**src/rtl/pipeline_pkg.sv**
```systemverilog
// Shared pipeline definitions: fetch FSM states and default widths/constants
// used by the fetch stage and its pipeline registers.
package pipeline_pkg;

  localparam int          DEF_ADDR_W   = 32;
  localparam int          DEF_INSTR_W  = 32;
  localparam logic [31:0] DEF_RESET_PC = 32'h0000_0000;
  localparam logic [31:0] DEF_PC_STEP  = 32'h0000_0004;

  typedef enum logic [1:0] {
    IDLE  = 2'd0,
    FETCH = 2'd1,
    HOLD  = 2'd2,
    DROP  = 2'd3
  } fetch_state_t;

endpackage

```
**src/rtl/fetch_stage_if.sv**
```systemverilog
// Instruction-memory request/acknowledge bus between the fetch stage (master)
// and instruction memory (slave).
interface fetch_stage_if
  import pipeline_pkg::*;
#(
  parameter int ADDR_W  = DEF_ADDR_W,
  parameter int INSTR_W = DEF_INSTR_W
);

  logic               imem_req;
  logic [ADDR_W-1:0]  imem_addr;
  logic               imem_ack;
  logic [INSTR_W-1:0] imem_rdata;

  modport master (
    output imem_req,
    output imem_addr,
    input  imem_ack,
    input  imem_rdata
  );

  modport slave (
    input  imem_req,
    input  imem_addr,
    output imem_ack,
    output imem_rdata
  );

endinterface

```
**src/rtl/if_id_reg.sv**
```systemverilog
// Generic pipeline register (valid/pc/instr) with flush > stall > load
// priority; with none of them asserted a bubble is inserted.
module if_id_reg
  import pipeline_pkg::*;
#(
  parameter int ADDR_W  = DEF_ADDR_W,
  parameter int INSTR_W = DEF_INSTR_W
) (
  input  logic               clk,
  input  logic               rst_n,
  input  logic               flush,
  input  logic               stall,
  input  logic               load,
  input  logic [ADDR_W-1:0]  load_pc,
  input  logic [INSTR_W-1:0] load_instr,
  output logic               valid,
  output logic [ADDR_W-1:0]  pc,
  output logic [INSTR_W-1:0] instr
);

  // On flush only valid is cleared; pc/instr keep their old contents.
  always_ff @(posedge clk or negedge rst_n) begin
    if (!rst_n) begin
      valid <= 1'b0;
      pc    <= '0;
      instr <= '0;
    end else if (flush) begin
      valid <= 1'b0;
    end else if (stall) begin
      valid <= valid;
    end else if (load) begin
      valid <= 1'b1;
      pc    <= load_pc;
      instr <= load_instr;
    end else begin
      valid <= 1'b0;
    end
  end

endmodule

```
**src/rtl/fetch_stage.sv**
```systemverilog
// Instruction-fetch stage: owns the PC, runs the imem request handshake and
// feeds the IF/ID register, surviving wait states, stalls and redirects.
module fetch_stage
  import pipeline_pkg::*;
#(
  parameter int                ADDR_W   = DEF_ADDR_W,
  parameter int                INSTR_W  = DEF_INSTR_W,
  parameter logic [ADDR_W-1:0] RESET_PC = ADDR_W'(DEF_RESET_PC),
  parameter logic [ADDR_W-1:0] PC_STEP  = ADDR_W'(DEF_PC_STEP)
) (
  input  logic               i_clk,
  input  logic               i_rst_n,
  input  logic               i_hazard_detected,
  input  logic               i_branch_taken,
  input  logic [ADDR_W-1:0]  i_branch_target,
  fetch_stage_if.master      imem,
  output logic               o_if_id_valid,
  output logic [ADDR_W-1:0]  o_if_id_pc,
  output logic [INSTR_W-1:0] o_if_id_instr
);

  fetch_state_t       state;
  logic [ADDR_W-1:0]  pc;
  logic [ADDR_W-1:0]  redirect_pc;
  logic [ADDR_W-1:0]  hold_pc;
  logic [INSTR_W-1:0] hold_instr;
  logic [ADDR_W-1:0]  pc_next_seq;

  logic               if_id_load;
  logic [ADDR_W-1:0]  if_id_load_pc;
  logic [INSTR_W-1:0] if_id_load_instr;

  assign pc_next_seq    = pc + PC_STEP;
  assign imem.imem_req  = (state == FETCH) || (state == DROP);
  assign imem.imem_addr = pc;

  // HOLD always offers the buffered instruction; a still-asserted hazard
  // keeps it out because stall outranks load inside the register.
  always_comb begin
    if_id_load       = 1'b0;
    if_id_load_pc    = pc;
    if_id_load_instr = imem.imem_rdata;
    case (state)
      FETCH: if_id_load = imem.imem_ack;
      HOLD: begin
        if_id_load       = 1'b1;
        if_id_load_pc    = hold_pc;
        if_id_load_instr = hold_instr;
      end
      default: if_id_load = 1'b0;
    endcase
  end

  always_ff @(posedge i_clk or negedge i_rst_n) begin
    if (!i_rst_n) begin
      state       <= IDLE;
      pc          <= RESET_PC;
      redirect_pc <= '0;
      hold_pc     <= '0;
      hold_instr  <= '0;
    end else begin
      case (state)
        IDLE: begin
          state <= FETCH;
          if (i_branch_taken) pc <= i_branch_target;
        end
        FETCH: begin
          if (imem.imem_ack) begin
            if (i_branch_taken) begin
              pc <= i_branch_target;
            end else if (i_hazard_detected) begin
              hold_instr <= imem.imem_rdata;
              hold_pc    <= pc;
              pc         <= pc_next_seq;
              state      <= HOLD;
            end else begin
              pc <= pc_next_seq;
            end
          end else if (i_branch_taken) begin
            redirect_pc <= i_branch_target;
            state       <= DROP;
          end
        end
        // The stale request must complete before the redirect is issued.
        DROP: begin
          if (i_branch_taken) redirect_pc <= i_branch_target;
          if (imem.imem_ack) begin
            pc    <= i_branch_taken ? i_branch_target : redirect_pc;
            state <= FETCH;
          end
        end
        HOLD: begin
          if (i_branch_taken) begin
            hold_instr <= '0;
            hold_pc    <= '0;
            pc         <= i_branch_target;
            state      <= FETCH;
          end else if (!i_hazard_detected) begin
            state <= FETCH;
          end
        end
        default: state <= IDLE;
      endcase
    end
  end

  if_id_reg #(
    .ADDR_W  (ADDR_W),
    .INSTR_W (INSTR_W)
  ) u_if_id_reg (
    .clk        (i_clk),
    .rst_n      (i_rst_n),
    .flush      (i_branch_taken),
    .stall      (i_hazard_detected),
    .load       (if_id_load),
    .load_pc    (if_id_load_pc),
    .load_instr (if_id_load_instr),
    .valid      (o_if_id_valid),
    .pc         (o_if_id_pc),
    .instr      (o_if_id_instr)
  );

endmodule

```
**src/flat_wrapper.sv**
```systemverilog
// flat-port wrapper written by rule: the top's interface ports become plain ports
module fetch_stage_flat import pipeline_pkg::*;
#(
  parameter int                ADDR_W   = DEF_ADDR_W,
  parameter int                INSTR_W  = DEF_INSTR_W,
  parameter logic [ADDR_W-1:0] RESET_PC = ADDR_W'(DEF_RESET_PC),
  parameter logic [ADDR_W-1:0] PC_STEP  = ADDR_W'(DEF_PC_STEP)
)
  (i_clk, i_rst_n, i_hazard_detected, i_branch_taken, i_branch_target, o_if_id_valid, o_if_id_pc, o_if_id_instr, imem_imem_req, imem_imem_addr, imem_imem_ack, imem_imem_rdata);
  fetch_stage_if #(.ADDR_W(ADDR_W), .INSTR_W(INSTR_W)) imem_i ();
  input  logic i_clk;
  input  logic i_rst_n;
  input  logic i_hazard_detected;
  input  logic i_branch_taken;
  input  logic [ADDR_W-1:0] i_branch_target;
  output logic o_if_id_valid;
  output logic [ADDR_W-1:0] o_if_id_pc;
  output logic [INSTR_W-1:0] o_if_id_instr;
  output wire logic [$bits(imem_i.imem_req)-1:0] imem_imem_req;
  output wire logic [$bits(imem_i.imem_addr)-1:0] imem_imem_addr;
  input wire logic [$bits(imem_i.imem_ack)-1:0] imem_imem_ack;
  input wire logic [$bits(imem_i.imem_rdata)-1:0] imem_imem_rdata;
  assign imem_imem_req = imem_i.imem_req;
  assign imem_imem_addr = imem_i.imem_addr;
  assign imem_i.imem_ack = imem_imem_ack;
  assign imem_i.imem_rdata = imem_imem_rdata;
  fetch_stage #(.ADDR_W(ADDR_W), .INSTR_W(INSTR_W), .RESET_PC(RESET_PC), .PC_STEP(PC_STEP)) u_core (.i_clk(i_clk), .i_rst_n(i_rst_n), .i_hazard_detected(i_hazard_detected), .i_branch_taken(i_branch_taken), .i_branch_target(i_branch_target), .imem(imem_i), .o_if_id_valid(o_if_id_valid), .o_if_id_pc(o_if_id_pc), .o_if_id_instr(o_if_id_instr));
endmodule
```
**config.mk**
```make
export PLATFORM = ihp-sg13g2
export DESIGN_NAME = fetch_stage_flat
export DESIGN_NICKNAME = d
export VERILOG_FILES = /design/src/rtl/pipeline_pkg.sv /design/src/rtl/fetch_stage_if.sv /design/src/rtl/if_id_reg.sv /design/src/rtl/fetch_stage.sv /design/src/flat_wrapper.sv
export SDC_FILE = /design/constraint.sdc
export NUM_CORES = 1
export LEC_CHECK = 0
export ABC_AREA = 0
export BUFFER_PORTS_ARGS = -buffer_cell sg13g2_buf_1
export CELL_PAD_IN_SITES_DETAIL_PLACEMENT = 1
export CELL_PAD_IN_SITES_GLOBAL_PLACEMENT = 1
export CORE_MARGIN = 25
export CORE_UTILIZATION = 46
export CTS_CLUSTER_DIAMETER = 120
export DETAILED_ROUTE_END_ITERATION = 10
export PLACE_DENSITY = 0.89
export REMOVE_ABC_BUFFERS = 1
export SLEW_MARGIN = 10
export SYNTH_ARGS = -nofsm -noshare
export SYNTH_HDL_FRONTEND = slang
export SYNTH_SLANG_ARGS = --single-unit
```
**constraint.sdc**
```tcl
create_clock -name i_clk -period 1.6 [get_ports i_clk]
set_clock_uncertainty 0.15 [all_clocks]
set_input_delay 0.32 -clock i_clk [delete_from_list [all_inputs] [get_ports i_clk]]
set_output_delay 0.32 -clock i_clk [all_outputs]
set_load 0.02 [all_outputs]
```
**ihp-sg13g2_excerpts/config.mk**
```make
# Excerpt of ihp-sg13g2/config.mk
# A value set with ?= is a default, which the design's own settings replace.
export DONT_USE_CELLS += \
sg13g2_lgcp_1 \
sg13g2_sighold \
sg13g2_slgcp_1 \
sg13g2_dfrbp_2
export IO_PLACER_V ?= Metal2
export IO_PLACER_H ?= Metal3
export CORE_MARGIN ?= 17.5
export PLACE_DENSITY ?= 0.65
export MIN_ROUTING_LAYER    ?= Metal2
export MAX_ROUTING_LAYER    ?= Metal5
```
**ihp-sg13g2_excerpts/tech.lef**
```lef
# Excerpt of ihp-sg13g2/lef/sg13g2_tech.lef
LAYER Metal2
  TYPE ROUTING ;
  DIRECTION VERTICAL ;
  PITCH 0.48 ;
  WIDTH 0.20 ;
END Metal2
LAYER Metal3
  TYPE ROUTING ;
  DIRECTION HORIZONTAL ;
  PITCH 0.42 ;
  WIDTH 0.20 ;
END Metal3
LAYER Metal4
  TYPE ROUTING ;
  DIRECTION VERTICAL ;
  PITCH 0.48 ;
  WIDTH 0.20 ;
END Metal4
LAYER Metal5
  TYPE ROUTING ;
  DIRECTION HORIZONTAL ;
  PITCH 0.42 ;
  WIDTH 0.20 ;
END Metal5
# Excerpt of ihp-sg13g2/lef/sg13g2_stdcell.lef
SITE CoreSite
  CLASS CORE ;
  SIZE 0.48 BY 3.78 ;
END CoreSite
```
**ihp-sg13g2_excerpts/setRC.tcl**
```tcl
# Excerpt of ihp-sg13g2/setRC.tcl
# Resistance in kohm and capacitance in pF, per um of wire. Final timing uses extracted values instead.
set_layer_rc -layer Metal2 -resistance 2.53519E-03 -capacitance 1.69121E-04
set_layer_rc -layer Metal3 -resistance 1.54329E-03 -capacitance 1.82832E-04
set_layer_rc -layer Metal4 -resistance 6.31424E-04 -capacitance 1.66454E-04
set_layer_rc -layer Metal5 -resistance 6.84051E-04 -capacitance 8.57431E-05
set_wire_rc -signal -resistance 2.07259E-03 -capacitance 1.73072E-04
set_wire_rc -clock -resistance 2.48603E-03 -capacitance 1.44812E-04
```
**ihp-sg13g2_excerpts/cells.lib**
```liberty
/* Parts of the Liberty data used for synthesis and timing (excerpt, values as in the source).
   Cells: for some kinds of gate, the type with the most total area after synthesis of the first
   run. Some cells of the worst setup path after synthesis of the first run are included. Some of
   that path's arcs have their delay table, with only the index points near the path's slews and
   loads. Where several tables fit an arc's edges, the slowest sets its delay; tables that set no
   delay on this path are left out. Further tables are examples, with their first few index points
   only. Everything else is left out. */
/* ihp-sg13g2/lib/sg13g2_stdcell_typ_1p20V_25C.lib */
library (sg13g2_stdcell_typ_1p20V_25C) {
  delay_model : table_lookup;
  capacitive_load_unit (1,pf);
  leakage_power_unit : "1pW";
  time_unit : "1ns";
  voltage_unit : "1V";
  input_threshold_pct_fall : 50;
  input_threshold_pct_rise : 50;
  nom_temperature : 25;
  nom_voltage : 1.2;
  output_threshold_pct_fall : 50;
  output_threshold_pct_rise : 50;
  slew_lower_threshold_pct_fall : 20;
  slew_lower_threshold_pct_rise : 20;
  slew_upper_threshold_pct_fall : 80;
  slew_upper_threshold_pct_rise : 80;
  operating_conditions (sg13g2_stdcell_typ_1p20V_25C) {
    process : 1;
    temperature : 25;
    voltage : 1.2;
  }
  power_lut_template (POWER_7x7ds1) {
    variable_1 : input_transition_time;
    variable_2 : total_output_net_capacitance;
  }
  lu_table_template (TIMING_DELAY_7x7ds1) {
    variable_1 : input_net_transition;
    variable_2 : total_output_net_capacitance;
  }
  power_lut_template (passive_POWER_7x1ds1) {
    variable_1 : input_transition_time;
  }
  cell (sg13g2_a21oi_1) {
    area : 9.072;
    cell_leakage_power : 114.477;
    pin (Y) {
      direction : "output";
      function : "!((A1*A2)+B1)";
      max_capacitance : 0.3;
    }
    pin (A1) {
      direction : "input";
      capacitance : 0.00301392;
    }
    pin (A2) {
      direction : "input";
      capacitance : 0.00304949;
    }
    pin (B1) {
      direction : "input";
      capacitance : 0.00287829;
    }
  }
  cell (sg13g2_a221oi_1) {
    area : 14.5152;
    pin (Y) {
      direction : "output";
      function : "!((A1*A2)+(B1*B2)+C1)";
      max_capacitance : 0.3;
      timing () {
        related_pin : "B2";
        timing_sense : negative_unate;
        timing_type : combinational;
        when : "(A1 * !A2 * B1 * !C1)";
        cell_rise (TIMING_DELAY_7x7ds1) {
          index_1 ("0.0186, 0.0966");
          index_2 ("0.001, 0.0234, 0.039");
          values ( \
            "0.107336, 0.3069, 0.444153", \
            "0.136267, 0.33759, 0.475176" \
          );
        }
      }
    }
    pin (A1) {
      direction : "input";
      capacitance : 0.00296655;
    }
    pin (A2) {
      direction : "input";
      capacitance : 0.00300247;
    }
    pin (B1) {
      direction : "input";
      capacitance : 0.00292453;
    }
    pin (B2) {
      direction : "input";
      capacitance : 0.00302059;
    }
    pin (C1) {
      direction : "input";
      capacitance : 0.0028559;
    }
  }
  cell (sg13g2_buf_16) {
    area : 45.36;
    pin (X) {
      direction : "output";
      function : "A";
      max_capacitance : 4.8;
      timing () {
        related_pin : "A";
        timing_sense : positive_unate;
        timing_type : combinational;
        cell_rise (TIMING_DELAY_7x7ds1) {
          index_1 ("0.0966, 0.174");
          index_2 ("0.001, 0.3744");
          values ( \
            "0.09361, 0.168776", \
            "0.118026, 0.195208" \
          );
        }
      }
    }
    pin (A) {
      direction : "input";
      capacitance : 0.0170499;
    }
  }
  cell (sg13g2_dfrbpq_1) {
    area : 48.9888;
    cell_leakage_power : 510.516;
    pin (Q) {
      direction : "output";
      function : "IQ";
      max_capacitance : 0.3;
      timing () {
        related_pin : "CLK";
        timing_sense : non_unate;
        timing_type : rising_edge;
        cell_rise (TIMING_DELAY_7x7ds1) {
          index_1 ("0.0186, 0.0966");
          index_2 ("0.0234, 0.039, 0.0648");
          values ( \
            "0.221556, 0.264872, 0.336742", \
            "0.259702, 0.303134, 0.374646" \
          );
        }
      }
    }
    pin (CLK) {
      direction : "input";
      capacitance : 0.00276968;
      internal_power () {
        rise_power (passive_POWER_7x1ds1) {
          index_1 ("0.0186, 0.0966, 0.174");
          values ( \
            "0.0110468, 0.0106605, 0.0106869" \
          );
        }
      }
    }
    pin (D) {
      direction : "input";
      capacitance : 0.00141962;
    }
    pin (RESET_B) {
      direction : "input";
      capacitance : 0.00508666;
    }
    ff (IQ,IQN) {
      clear : "RESET_B'";
      clocked_on : "CLK";
      next_state : "D";
    }
  }
  cell (sg13g2_mux2_1) {
    area : 18.144;
    cell_leakage_power : 246.339;
    pin (X) {
      direction : "output";
      function : "(!S*A0)+(S*A1)";
      max_capacitance : 0.3;
      internal_power () {
        related_pin : "S";
        rise_power (POWER_7x7ds1) {
          index_1 ("0.0186, 0.0966, 0.174");
          index_2 ("0.001, 0.0234");
          values ( \
            "0.00907677, 0.00945737", \
            "0.00898543, 0.00934673", \
            "0.00895423, 0.00924473" \
          );
        }
      }
    }
    pin (A0) {
      direction : "input";
      capacitance : 0.00278055;
    }
    pin (A1) {
      direction : "input";
      capacitance : 0.00288461;
    }
    pin (S) {
      direction : "input";
      capacitance : 0.00505031;
    }
  }
  cell (sg13g2_nand4_1) {
    area : 10.8864;
    pin (Y) {
      direction : "output";
      function : "!(A*B*C*D)";
      max_capacitance : 0.3;
      timing () {
        related_pin : "D";
        timing_sense : negative_unate;
        timing_type : combinational;
        cell_fall (TIMING_DELAY_7x7ds1) {
          index_1 ("0.0186, 0.0966");
          index_2 ("0.001, 0.0234, 0.039");
          values ( \
            "0.0829563, 0.26089, 0.383439", \
            "0.108794, 0.289985, 0.412895" \
          );
        }
      }
    }
    pin (A) {
      direction : "input";
      capacitance : 0.00287103;
    }
    pin (B) {
      direction : "input";
      capacitance : 0.00301034;
    }
    pin (C) {
      direction : "input";
      capacitance : 0.00302907;
    }
    pin (D) {
      direction : "input";
      capacitance : 0.00299934;
    }
  }
  cell (sg13g2_nor2_1) {
    area : 7.2576;
    cell_leakage_power : 82.9235;
    pin (Y) {
      direction : "output";
      function : "!(A+B)";
      max_capacitance : 0.3;
    }
    pin (A) {
      direction : "input";
      capacitance : 0.00304068;
    }
    pin (B) {
      direction : "input";
      capacitance : 0.00291906;
    }
  }
  cell (sg13g2_nor3_2) {
    area : 16.3296;
    pin (Y) {
      direction : "output";
      function : "!(A+B+C)";
      max_capacitance : 0.6;
      timing () {
        related_pin : "A";
        timing_sense : negative_unate;
        timing_type : combinational;
        cell_rise (TIMING_DELAY_7x7ds1) {
          index_1 ("0.174, 0.3294, 0.6408");
          index_2 ("0.001, 0.0468");
          values ( \
            "0.109775, 0.323608", \
            "0.128533, 0.362803", \
            "0.149125, 0.428172" \
          );
        }
      }
    }
    pin (A) {
      direction : "input";
      capacitance : 0.00575969;
    }
    pin (B) {
      direction : "input";
      capacitance : 0.0057518;
    }
    pin (C) {
      direction : "input";
      capacitance : 0.00557185;
    }
  }
  cell (sg13g2_o21ai_1) {
    area : 9.072;
    cell_leakage_power : 126.64;
    pin (Y) {
      direction : "output";
      function : "!((A1+A2)*B1)";
      max_capacitance : 0.3;
    }
    pin (A1) {
      direction : "input";
      capacitance : 0.00337155;
    }
    pin (A2) {
      direction : "input";
      capacitance : 0.0033406;
    }
    pin (B1) {
      direction : "input";
      capacitance : 0.00320963;
    }
  }
}
```
# Word level (Yosys, flattened, before mapping)
# Cells that the tools add are included.
[classes]
eq_ne = 15
bitwise_logic = 2
reduce_logical = 10
n_mux = 31
n_addsub = 1
[op_table]
columns = ["cell", "count"]
rows = [
  ["32-bit 2-to-1 mux", 15],
  ["32-bit case mux with 2 select lines", 3],
  ["32-bit case mux with 3 select lines", 1],
  ["32-bit by 3-bit adder with 32-bit output (second input constant)", 1],
  ["2-bit 2-to-1 mux", 7],
  ["2-bit != test (second input constant)", 6],
  ["3-bit != test (second input constant)", 4],
  ["5-bit AND reduction", 2],
  ["2-bit case mux with 4 select lines", 1],
  ["3-bit AND reduction", 2],
  ["2-bit equality test (second input constant)", 2],
  ["2-bit by 1-bit != test with 1-bit output (second input constant)", 2],
  ["2-bit nonzero test", 2],
  ["1-bit 2-to-1 mux", 3],
  ["2-bit by 1-bit equality test with 1-bit output (second input constant)", 1],
  ["2-bit zero test", 1],
  ["1-bit inverter", 2],
  ["1-bit case mux with 2 select lines", 1],
  ["2-bit AND reduction", 1],
  ["2-bit OR reduction", 1],
  ["1-bit logical OR", 1],
]
[totals]
reg_bits = 195
inputBits = 69
out_inout_bits = 98
wordCells = 67

# Logic depth before layout (Yosys ltp)
# Gate-level depths: netlist of the first run.
[logic_depth]
word_depth = 5
mapped_depth = 9
ltp_nobuf = 5

# By module
# From an unflattened synthesis of the first run, not the netlist that was laid out.
[hier_totals]
hier_cells = 1066
area_unflattened_um2 = 18381.5
[by_module_without_submodules]
columns = ["mod", "area_each_um2", "n_inst", "seq_area_each_um2", "cells_each"]
rows = [
  ["fetch_stage", 13698.5, 1, 6368.5, 926],
  ["if_id_reg", 4683.0, 1, 3184.3, 140],
]

# Least setup slack after synthesis of the first run
# No wires, ideal clock.
[synth_timing]
path_type = "reg2reg"
from = "reg u_core.pc[2] (netlist: u_core.imem.imem_addr[2])"
to = "reg u_core.pc[31] (netlist: u_core.imem.imem_addr[31])"
arrival_ps = 1238
required_ps = 1312
synth_period_minus_slack_ps = 1526
setup_time_ps = 138
path_stages_with_launch = 7
setup_slack_ps = 74
path_buffers = 1
cell_sequence = "dfrbpq_1 buf_16 nand4_1 nor3_2 and4_1 mux2_1 a221oi_1"
[synth_between]
elab_chain_cells = 4
[synth_rtl]
columns = ["item", "line_no", "text"]
rows = [
  ["start: declaration", "fetch_stage.sv:23", "logic [ADDR_W-1:0] pc;"],
  ["start signal: assignment", "fetch_stage.sv:65", "if (i_branch_taken) pc <= i_branch_target;"],
  ["start signal: assignment", "fetch_stage.sv:70", "pc <= i_branch_target;"],
  ["start signal: assignment", "fetch_stage.sv:74", "pc <= pc_next_seq;"],
  ["32-bit by 3-bit adder with 32-bit output", "fetch_stage.sv:33", "assign pc_next_seq = pc + PC_STEP;"],
  ["32-bit 2-to-1 mux", "fetch_stage.sv:69", "if (i_branch_taken) begin"],
  ["32-bit 2-to-1 mux", "fetch_stage.sv:68", "if (imem.imem_ack) begin"],
  ["32-bit case mux with 3 select lines", "fetch_stage.sv:62", "case (state)"],
]
# Every way passes these cells. The select of a mux whose other input is x is not followed.
# A chain may end at the register's enable or synchronous reset.

# Final worst setup path of the first run
[layout_timing]
from = "reg u_core.pc[7] (netlist: u_core.imem.imem_addr[7])"
to = "reg u_core.pc[24] (netlist: u_core.imem.imem_addr[24])"
# The elaborated chain is that of the path after synthesis.

# Cells and area after synthesis of the first run, for the excerpt's cell types
[synth_cell_usage]
columns = ["cell", "count", "total_area_um2"]
rows = [
  ["dfrbpq_1", 195, 9552.8],
  ["mux2_1", 99, 1796.3],
  ["a21oi_1", 155, 1406.2],
  ["nor2_1", 103, 747.5],
  ["o21ai_1", 64, 580.6],
  ["a221oi_1", 16, 232.2],
  ["nand4_1", 13, 141.5],
  ["buf_16", 1, 45.4],
  ["nor3_2", 2, 32.7],
  ["types not in the excerpt (22)", 312, 2875.4],
  ["all cells", 960, 17410.6],
]

# Worst setup path after synthesis of the first run, arc by arc
# No wires, ideal clock.
[synth_launch]
path_type = "reg2reg"
launch_clk_at_ns = 0.0000
[synth_path_arcs]
columns = ["cell", "pins", "edge_in_out", "input_slew_ns", "load_cap_pF", "cell_delay_ns"]
rows = [
  ["dfrbpq_1", "CLK->Q", "rise->rise", 0.0000, 0.0373, 0.2511],
  ["buf_16", "A->X", "rise->rise", 0.1589, 0.0286, 0.1189],
  ["nand4_1", "D->Y", "rise->fall", 0.0279, 0.0146, 0.1945],
  ["nor3_2", "A->Y", "fall->rise", 0.2014, 0.0144, 0.1767],
  ["and4_1", "D->X", "rise->rise", 0.1419, 0.0102, 0.2141],
  ["mux2_1", "S->X", "rise->fall", 0.0669, 0.0030, 0.1651],
  ["a221oi_1", "B2->Y", "fall->rise", 0.0357, 0.0014, 0.1174],
]
[synth_capture]
arrival_ns = 1.2378
required_ns = 1.3120
setup_slack_ns = 0.0742

==> reports/results.tsv, run 1 <==
stage	metric	value	unit
status	status	complete, but fails checks	
status	failing checks	max-fanout violations	
cells_and_area	share of post-route cells with drive strength above 1	0.0969	
pwr	Total Power	16.6	mW
die	Starting Density	0.466	
critical_path	crit path launch type	flop	
pwr	power share of the sequential group	0.547	
synthesis	Post-Syn Instances	960	
synthesis	top-count cell post-synth	dfrbpq_1	
cts	Clk Tree Root Cell	buf_8	
synthesis	post-synthesis cell type count	31	
grt	vias in the first global route	9025	
timing	crit path time final	1.55	ns
die	Die Area	59800	um2
die	# Taps	0	
cts	Worst-Skew Late Latency	0.38	ns
synthesis	Area contributors post-synth	dfrbpq_1, mux2_1, a21oi_1	
synthesis	Synth Flop Type	dfrbpq_1	
pwr	Comb power frac	0.180	
grt	GRT overflow	0	
critical_path	CP Data Arrival Time	1.64	ns
cts	CTS tree	done	
pwr	Power Density	770	nW/um2
hold_path	Hold Startpoint	i_branch_target[1]	
timing	Max-slew headroom	0.873	
cells_and_area	P&R area growth vs syn	23.5	%
pwr	Sw Ratio	0.232	
timing	RSZ-0062 raised after global routing	yes	
grt	initial antenna violation count	0	
die	CORE AREA	37400	um2
run	Max Cap Viol	0	
cells_and_area	Antenna Diode Count	0	
timing	fmax	647	MHz
die	DIE HEIGHT	245	um
routing	DRT antenna net count	0	
critical_path	crit-path max FO	5	
critical_path	CP required	1.69	ns
critical_path	Register-to-Register Setup Slack	0.05	ns
cts	Max clock buf depth	3	
grt	first-pass GRT wire length	67500	um
timing	Tcrit/Tclk final	0.967	
placed_design	IO buf count	166	
pwr	NetSw	3.85	mW
placed_design	HPWL Detailed	33600	um
synthesis	Syn Area/Cell	18.1	um2
routing	final routed DRC violation total	0	
pwr	Peak VDD IR	18.4	mV
timing	pins over their fanout limit	1	
cts	total CTS buffers	49	
synthesis	#FFs+latches synth	195	
routing	Metal2 WL	23800	um
placed_design	dpl cells	1233	
cts	Num Clock Sinks	195	
routing	drt wl/cell	34.1	um
routing	drt pass-1 iters	5	
placed_design	gp weighted congestion	0.521	
synthesis	post-synth top area cell	dfrbpq_1	
cells_and_area	# nets final	1378	
synthesis	sequential fraction of the synthesis area	0.549	
cells_and_area	Post-Layout Cell Count	1310	
timing	setup tns final	0	ns
critical_path	Worst Setup SP	u_core.imem.imem_addr[7]$_DFFE_PN0P_	
timing	setup violators final	0	
timing	Max Slew Vio Count	0	
hold_path	worst hold path type	in -> reg	
timing	worst-margin pin slew	0.319	ns
timing	final hold violation count	0	
grt	total track usage	0.0982	
routing	DRT Wirelength	44700	um
pwr	P_leak	1010	nW
critical_path	worst flop-to-flop path startpoint	u_core.imem.imem_addr[7]$_DFFE_PN0P_	
routing	Detail Route Metal4 WL	1190	um
routing	Via density	6.54	
synthesis	Post-Syn Area	17400	um2
routing	Vias	8570	
die	IO Pins	167	
grt	largest net degree at the start of global routing	17	
die	DIE WIDTH	245	um
critical_path	Worst setup EP type	flop	
cts	clock-pin slew on the worst setup and hold paths	0.03	ns
die	row cnt	51	
synthesis	Yosys top cell area share	0.549	
cells_and_area	fin util	0.575	
critical_path	critical path class	reg -> reg	
pwr	Clock Power Share	0.273	
cts	H-tree level count	5	
synthesis	Yosys Warn Count	1	
routing	initial drt markers	566	
routing	Metal3 wire length	19700	um
pwr	Internal	12.7	mW
synthesis	synth cell count leaders	dfrbpq_1, a21oi_1, nor2_1	
==> timing repair <==
item	4_1_cts	5_1_grt
setup buffers	0	5
setup endpoints to repair	0	38
hold buffers	17	3
resized for setup	0	16
endpoints found under the hold margin	18	3
==> placed cells by master, fill, tap and decap left out, types with 13 or more instances in the layout <==
cell type,Yosys,layout
and2_1,59,59
buf_8,5,51
nand2_1,34,34
buf_16,1,16
nor2_1,103,103
buf_2,40,41
a221oi_1,16,16
nand4_1,13,13
mux2_1,99,99
or2_1,23,23
o21ai_1,64,64
dfrbpq_1,195,192
nand3_1,13,13
buf_1,30,290
a21oi_1,155,154
dlygate4sd3_1,0,20
inv_1,34,37
==> sequential cells by signal, indices dropped and copies added (netlist names) <==
signal,cells
u_core.u_if_id_reg.valid,1
u_core.u_if_id_reg.pc,32
u_core.redirect_pc,32
u_core.state,2
u_core.hold_instr,32
u_core.imem.imem_addr,32
u_core.u_if_id_reg.instr,32
u_core.hold_pc,32
==> power groups by stage <==
stage | Clock, mW | Sequential (mW) | Combinational (mW)
after floorplan | 0 | 9.38 | 1.33
after global placement | 0 | 9.01 | 2.81
after detailed placement | 0 | 9.09 | 2.91
after CTS | 4.53 | 9.05 | 2.99
after global routing | 4.77 | 9.16 | 3.30
final | 4.52 | 9.05 | 2.99
==> per-stage QoR <==
step                      hold slack, ns  worst slack [ns]  cell area (um2)
final                             0.0192            0.0534            21500
after global routing             0.00374           -0.0260            21500
after CTS                        0.00233          0.000801            21400
after detailed placement           0.144           -0.0317            19600
after global placement             0.139            0.0939            19600
after floorplan                    0.129             -3.30            16600
==> area by class of cell <==
cell class | count | area, um2
flip-flops and latches | 195 | 9560
clock inverters | 3 | 16.3
repair buffers | 376 | 3330
inverters | 34 | 185
multi-input cells | 653 | 6920
fillers | 2412 | 15900
clock buffers | 49 | 1500
==> routing by layer <==
| metal | global-route usage | part of all wire | up-vias |
|---|---|---|---|
| Metal1 | - | - | 4184 |
| Metal2 | 0.249 | 0.53 | 4175 |
| Metal3 | 0.152 | 0.44 | 211 |
| Metal4 | 0.00161 | 0.027 | 0 |
| Metal5 | 0 | 0 | - |
==> critical path, stage by stage (launching register included) <==
cell and delay, ns:
dfrbpq_2 0.21, nand4_1 0.15, buf_2 0.14, nor4_2 0.29, buf_2 0.18, and2_1 0.10
o21ai_1 0.07, o21ai_1 0.12
==> logic make-up (layout without fill, tap and decap cells) <==
group / Yosys count / count (layout) / synth area share
flops: 195 / 195 / 0.549
mux: 99 / 99 / 0.103
xor+xnor: 14 / 14 / 0.0117
simple gates: 286 / 286 / 0.141
buf+inv: 112 / 462 / 0.0550
compound gates: 254 / 254 / 0.140
==> final timing paths <==
path / endpoint / depth (start not counted)
max: u_core.imem.imem_addr[24]$_DFFE_PN0P_ / 7
min: u_core.redirect_pc[1]$_DFFE_PN0P_ / 2
max reg2reg: u_core.imem.imem_addr[24]$_DFFE_PN0P_ / 7
min reg2reg: u_core.u_if_id_reg.instr[13]$_DFFE_PN0P_ / 2
max in group asynchronous: u_core.imem.imem_addr[22]$_DFFE_PN0P_ / 5
min in group asynchronous: u_core.imem.imem_addr[26]$_DFFE_PN0P_ / 2
Note: power is estimated with default switching activity, not from simulation.
==> run 2: changes to the inputs <==
--- a/config.mk
+++ b/config.mk
@@ -15,7 +15,7 @@
 export DETAILED_ROUTE_END_ITERATION = 10
 export PLACE_DENSITY = 0.89
 export REMOVE_ABC_BUFFERS = 1
-export SLEW_MARGIN = 10
 export SYNTH_ARGS = -nofsm -noshare
 export SYNTH_HDL_FRONTEND = slang
+export SYNTH_HIERARCHICAL = 1
 export SYNTH_SLANG_ARGS = --single-unit
==> run 2 against run 1 <==
Sequential power rose by 0.9%. Combinational power rose by 11%. Maximum frequency is 0.69% lower. Register-to-register slack about the same. Area after synthesis up 5.6%. The run still ends with max-fanout violations unresolved. First-iteration DRC count rose by 15%.
==> reports/results.tsv, run 2 <==
stage	metric	value	unit	change
routing	drt wl/cell	34.5	um	+1.2%
cells_and_area	Antenna Diode Count	0		unchanged
cells_and_area	commonest cells after routing, fill and taps aside	buf_1, o21ai_1, dfrbpq_1		
routing	final routed DRC violation total	0		unchanged
placed_design	dpl cell area	20400	um2	+4.2%
cells_and_area	share of post-route cells with drive strength above 1	0.0913		-0.00565
critical_path	crit path launch type	input pin		
routing	DRT Wirelength	49200	um	+10%
cts	Num Clock Sinks	195		unchanged
die	DIE WIDTH	250	um	+2.2%
placed_design	HPWL Detailed	34600	um	+3.2%
pwr	Peak VDD IR	20.6	mV	+12%
routing	Via density	6.53		-0.18%
hold_path	hold path depth	3		+1
timing	Max Slew Vio Count	0		unchanged
critical_path	CP peak stage delay	0.34	ns	+0.05 ns
pwr	P_leak	1050	nW	+3.9%
placed_design	worst slack, placed	-0.168	ns	-0.136 ns
die	DIE HEIGHT	250	um	+2.2%
placed_design	gp weighted congestion	0.559		+7.4%
timing	Worst Slack Setup Final	0.0426	ns	-0.0108 ns
cells_and_area	commonest non-fill, non-tap cell in the layout	buf_1		
timing	Hold WS	0.0184	ns	-0.000819 ns
grt	initial antenna violation count	0		unchanged
grt	largest net degree at the start of global routing	17		unchanged
routing	Metal3 wire length	20500	um	+3.9%
placed_design	IO buf count	166		unchanged
synthesis	post-synthesis cell type count	34		+9.7%
cells_and_area	fin util	0.576		+0.000947
synthesis	top-count cell post-synth	o21ai_1		
die	# Taps	0		unchanged
placed_design	dpl cells	1333		+8.1%
cts	total CTS buffers	49		unchanged
synthesis	sequential fraction of the synthesis area	0.520		-0.0290
routing	drt pass-1 iters	5		unchanged
synthesis	Post-Syn Instances	1066		+11%
status	status	complete, but fails checks		
synthesis	Yosys Warn Count	5		+4
critical_path	Worst setup EP type	flop		
grt	vias in the first global route	9619		+6.6%
cts	Max clock buf depth	3		unchanged
status	failing checks	max-fanout violations		
routing	Max Used Layer	Metal4		
die	row cnt	52		+2.0%
critical_path	CP max-delay cell	dlygate4sd3_1		
cts	clock-pin slew on the worst setup and hold paths	0.03	ns	about the same
grt	GRT overflow	0		unchanged
synthesis	Synth Flop Type	dfrbpq_1		
timing	pins over their fanout limit	1		unchanged
cells_and_area	post-route cell area	22600	um2	+4.9%
die	IO Pins	167		unchanged
critical_path	CP Data Arrival Time	1.62	ns	-0.02 ns
grt	total track usage	0.103		+0.00490
timing	fmax	642	MHz	-0.69%
timing	Tcrit/Tclk final	0.973		+0.00675
die	Die Area	62500	um2	+4.4%
timing	final hold violation count	0		unchanged
cts	Clk Tree Root Cell	buf_8		
hold_path	worst hold path type	in -> reg		
timing	setup violators final	0		unchanged
synthesis	#FFs+latches synth	195		unchanged
grt	first-pass GRT wire length	74200	um	+9.9%
critical_path	r2r worst-path depth	8		+1
cts	H-tree level count	5		unchanged
critical_path	CP required	1.66	ns	-0.03 ns
synthesis	Post-Syn Area	18400	um2	+5.6%
timing	Max-slew headroom	0.831		-0.0418
pwr	Power Density	753	nW/um2	-2.2%
timing	setup tns final	0	ns	unchanged
timing	worst-margin pin slew	0.424	ns	+0.105 ns
routing	Metal2 WL	26600	um	+12%
cts	Worst-Skew Late Latency	0.38	ns	about the same
critical_path	crit-path max FO	7		+2
cells_and_area	P&R area growth vs syn	22.8	%	
cells_and_area	Post-Layout Cell Count	1424		+8.7%
critical_path	critical path class	in -> reg		
timing	RSZ-0062 raised after global routing	yes		
timing	crit path time final	1.56	ns	+0.0108 ns
synthesis	Syn Area/Cell	17.2	um2	-4.9%
synthesis	synth cell count leaders	o21ai_1, dfrbpq_1, nand2_1		
die	CORE AREA	39200	um2	+4.7%
routing	Detail Route Metal4 WL	2090	um	+76%
pwr	Total Power	17.0	mW	+2.6%
cts	CTS tree	done		
run	Max Cap Viol	0		unchanged
routing	DRT antenna net count	0		unchanged
synthesis	Area contributors post-synth	dfrbpq_1, o21ai_1, mux2_1		
critical_path	CP Cell Sequence	dlygate4sd3_1 > buf_1 > nand2b_1 > nor2_1 > a22oi_1 > buf_8 > buf_8 > buf_1 > o21ai_1		
die	Starting Density	0.469		+0.00373
cells_and_area	# nets final	1492		+8.3%
synthesis	Yosys top cell area share	0.520		-0.0290
synthesis	post-synth top area cell	dfrbpq_1		
routing	initial drt markers	650		+15%
routing	Vias	9299		+8.5%
## run 2: cell count changes in the layout (fill, tap and decap cells not counted), moves of 6 or more
| cell | previous run | this run |
|---|---|---|
| nor2_1 | 103 | 19 |
| and2_1 | 59 | 7 |
| nand2_1 | 34 | 160 |
| buf_1 | 290 | 298 |
| or2_1 | 23 | 6 |
| a221oi_1 | 16 | 22 |
| a21oi_1 | 154 | 39 |
| dlygate4sd3_1 | 20 | 36 |
| buf_8 | 51 | 57 |
| nand2b_1 | 7 | 39 |
| o21ai_1 | 64 | 207 |
| inv_1 | 37 | 79 |
## run 2: layout make-up
type / count / area, um2
Sequential cell: 195 / 9550
Clock inverter: 3 / 16.3
Timing Repair Buffer: 402 / 3740
Fill cell: 2554 / 16600
Clock buffer: 49 / 1500
Multi-Input combinational cell: 698 / 7330
Inverter: 77 / 421
## run 2: what timing repair did
| item | CTS | global route |
|---|---|---|
| endpoints found under the hold margin | 33 | 3 |
| resized for setup | 1 | 13 |
| hold buffers | 33 | 3 |
| setup endpoints to repair | 4 | 70 |
| pin swaps | 0 | 9 |
| setup buffers | 0 | 3 |
## run 2: cells by family after synthesis
group | share of synthesized area
AOI/OAI and AO/OA | 0.150
xor gates and xnor gates | 0.0126
buffers and inverters | 0.0829
DFF | 0.520
muxes | 0.0987
and+or+nand+nor | 0.136
## run 2: worst max-delay path: cells and delay by family
kind	cells	cell delay (ns)
compound gates	2	0.32
buf+inv	5	0.79
simple gates	2	0.20
## run 2: power by group
part / switching (mW) / internal [mW]
clock: 1.56 / 2.97
sequential: 0.614 / 8.51
combinational: 2.02 / 1.31
## run 2: layer usage
metal   vias up  track usage
Metal1     4492            -
Metal5        -            0
Metal2     4519        0.268
Metal4        0      0.00515
Metal3      288        0.152
## run 2: final timing paths
check / endpoint / from / slack [ns]
min reg2reg: u_core/hold_pc[31]$_DFFE_PN0P_ / u_core/hold_pc[31]$_DFFE_PN0P_ / 0.13
max in group asynchronous: u_core/hold_instr[27]$_DFFE_PN0P_ / i_rst_n / 0.32
max reg2reg: u_core/imem.imem_addr[15]$_DFFE_PN0P_ / u_core/imem.imem_addr[5]$_DFFE_PN0P_ / 0.04
min in group asynchronous: u_core/imem.imem_addr[10]$_DFFE_PN0P_ / i_rst_n / 0.35
max: u_core/hold_instr[13]$_DFFE_PN0P_ / i_hazard_detected / 0.04
min: u_core/hold_instr[4]$_DFFE_PN0P_ / imem_imem_rdata[4] / 0.02
==> run 3: changes to the inputs <==
--- a/config.mk
+++ b/config.mk
@@ -10,12 +10,13 @@
 export CELL_PAD_IN_SITES_DETAIL_PLACEMENT = 1
 export CELL_PAD_IN_SITES_GLOBAL_PLACEMENT = 1
 export CORE_MARGIN = 25
-export CORE_UTILIZATION = 46
+export CORE_UTILIZATION = 30
 export CTS_CLUSTER_DIAMETER = 120
 export DETAILED_ROUTE_END_ITERATION = 10
-export PLACE_DENSITY = 0.89
+export PLACE_DENSITY = 0.64
 export REMOVE_ABC_BUFFERS = 1
 export SYNTH_ARGS = -nofsm -noshare
 export SYNTH_HDL_FRONTEND = slang
 export SYNTH_HIERARCHICAL = 1
 export SYNTH_SLANG_ARGS = --single-unit
+export TNS_END_PERCENT = 20
==> run 3 against run 2 <==
The flow still finishes with violations (max-fanout violations). Global-route usage fell by 3.5 points. Total power is 0.85% lower. Utilization fell by 20 points. Critical path type is now reg -> reg. Final cell count rose by 1.2%. Critical path depth decreased by 2. Register-to-register slack better by 0.03 ns. Clock power barely moved.
==> reports/results.tsv, run 3 (same netlist as run 2, synthesis figures left out) <==
stage	metric	value	unit	change
status	status	complete, but fails checks		
status	failing checks	max-fanout violations		
die	# Taps	0		unchanged
grt	total track usage	0.0676		-0.0355
cts	total CTS buffers	49		unchanged
timing	Max-slew headroom	0.901		+0.0699
cts	Num Clock Sinks	195		unchanged
timing	Tcrit/Tclk final	0.957		-0.0162
die	Die Area	88500	um2	+42%
die	CORE AREA	60600	um2	+55%
pwr	Power Density	737	nW/um2	-2.1%
cells_and_area	Antenna Diode Count	0		unchanged
routing	final routed DRC violation total	0		unchanged
grt	initial antenna violation count	0		unchanged
grt	first-pass GRT wire length	69000	um	-7.0%
die	IO Pins	167		unchanged
routing	Vias	8593		-7.6%
timing	fmax	653	MHz	+1.7%
die	Starting Density	0.303		-0.166
cells_and_area	Post-Layout Cell Count	1441		+1.2%
timing	setup violators final	0		unchanged
critical_path	crit-path max FO	8		+1
run	Max Cap Viol	0		unchanged
timing	final hold violation count	0		unchanged
cts	H-tree level count	5		unchanged
cts	clock-pin slew on the worst setup and hold paths	0.03	ns	about the same
timing	Worst Slack Setup Final	0.0686	ns	+0.0260 ns
pwr	P_leak	2390	nW	+130%
die	DIE WIDTH	298	um	+19%
placed_design	worst slack, placed	-0.0286	ns	+0.140 ns
routing	DRT Wirelength	46100	um	-6.2%
cells_and_area	# nets final	1509		+1.1%
routing	Via density	5.96		-8.7%
critical_path	r2r worst-path depth	7		-1
critical_path	Crit path top cell by count	nand4_1		
pwr	Peak VDD IR	9.79	mV	-53%
timing	pins over their fanout limit	1		unchanged
placed_design	gp weighted congestion	0.532		-4.9%
routing	drt wl/cell	32.0	um	-7.3%
cts	CTS tree	done		
cells_and_area	P&R area growth vs syn	24.3	%	
cells_and_area	share of post-route cells with drive strength above 1	0.0972		+0.00586
critical_path	CP Data Arrival Time	1.61	ns	about the same
timing	Max Slew Vio Count	0		unchanged
critical_path	Worst setup EP type	flop		
cells_and_area	commonest cells after routing, fill and taps aside	buf_1, o21ai_1, dfrbpq_1		
placed_design	dpl cells	1333		unchanged
hold_path	worst hold path type	in -> reg		
placed_design	IO buf count	166		unchanged
grt	vias in the first global route	9449		-1.8%
pwr	Total Power	16.8	mW	-0.85%
grt	largest net degree at the start of global routing	17		unchanged
critical_path	crit path launch type	flop		
critical_path	CP Depth	7		-2
cts	Clk Tree Root Cell	buf_8		
die	row cnt	65		+25%
critical_path	cell family with most CP delay	simple AND/OR/NAND/NOR gates		
timing	worst-margin pin slew	0.249	ns	-0.175 ns
critical_path	CP peak stage delay	0.20	ns	-0.14 ns
cts	Worst-Skew Late Latency	0.38	ns	about the same
placed_design	HPWL Detailed	36200	um	+4.4%
routing	DRT antenna net count	0		unchanged
timing	crit path time final	1.53	ns	-0.0260 ns
cts	Max clock buf depth	3		unchanged
cells_and_area	commonest non-fill, non-tap cell in the layout	buf_1		
cells_and_area	fin util	0.377		-0.199
grt	GRT overflow	0		unchanged
critical_path	CP max-delay cell	dfrbpq_1		
critical_path	CP required	1.68	ns	+0.02 ns
critical_path	CP Cell Sequence	nand4_1 > buf_4 > nor4_2 > buf_8 > nand4_1 > xor2_1 > a221oi_1		
timing	RSZ-0062 raised after global routing	yes		
die	DIE HEIGHT	298	um	+19%
timing	Hold WS	0.0196	ns	+0.00125 ns
critical_path	critical path class	reg -> reg		
critical_path	Critical path buffers and inverters	2		-3
routing	drt pass-1 iters	4		-1
hold_path	hold path depth	3		unchanged
routing	initial drt markers	442		-32%
[run 3: cell types whose count changed in the layout (fill, tap and decap cells not counted), moves of 4 or more]
cell           before  now
dlygate4sd3_1      36   56
buf_1             298  281
buf_2              39   50
buf_4               5   12
buf_8              57   53
[run 3: worst min-delay path, delay by kind of cell]
kind	cells	cell delay [ns]
AOI/OAI and AO/OA	1	0.06
buffers and inverters	1	0.08
and+or+nand+nor	1	0.04
[run 3: report_power, final]
part | internal (mW) | total, mW | switching, mW
registers | 8.51 | 9.05 | 0.544
logic | 1.34 | 3.24 | 1.91
clock network | 2.98 | 4.55 | 1.57
total | 12.8 | 16.8 | 4.02
[run 3: cell type report]
type	instances	area, um2
flip-flops and latches	195	9550
multi-input cells	698	7310
inverters	77	421
clock inverters	3	16.3
clock buffers	49	1500
fillers	4199	37800
repair buffers	419	4050
[run 3: final timing paths]
kind	from	to	slack, ns
max in group asynchronous	i_rst_n	u_core/hold_pc[28]$_DFFE_PN0P_	0.71
worst max-delay path	u_core/imem.imem_addr[2]$_DFFE_PN0P_	u_core/imem.imem_addr[22]$_DFFE_PN0P_	0.07
worst min register to register	u_core/hold_pc[10]$_DFFE_PN0P_	u_core/hold_pc[10]$_DFFE_PN0P_	0.13
worst max register to register	u_core/imem.imem_addr[2]$_DFFE_PN0P_	u_core/imem.imem_addr[22]$_DFFE_PN0P_	0.07
worst min-delay path	i_hazard_detected	u_core/u_if_id_reg/valid$_DFFE_PN0P_	0.02
min in group asynchronous	i_rst_n	u_core/redirect_pc[12]$_DFFE_PN0P_	0.12
[run 3: stage by stage]
stage	TNS (ns)	cell area, um2
detailed placement	-0.242	20400
global placement	0	20400
CTS	0	22800
global route	-0.0131	22900
floorplan	-358.91	17300
finish	0	22900
[run 3: what timing repair did]
item / in CTS / in global routing
setup buffers: 0 / 0
setup endpoints to repair: 1 / 52
pin swaps: 0 / 1
gates resized for setup: 1 / 10
hold endpoints to repair: 55 / 1
hold buffers: 55 / 1
[run 3: per-layer routing]
metal	up-vias	global-route usage	wire, um
Metal4	0	0.000723	380
Metal3	56	0.117	22000
Metal1	4519	-	-
Metal2	4018	0.157	23700
Metal5	-	0	0
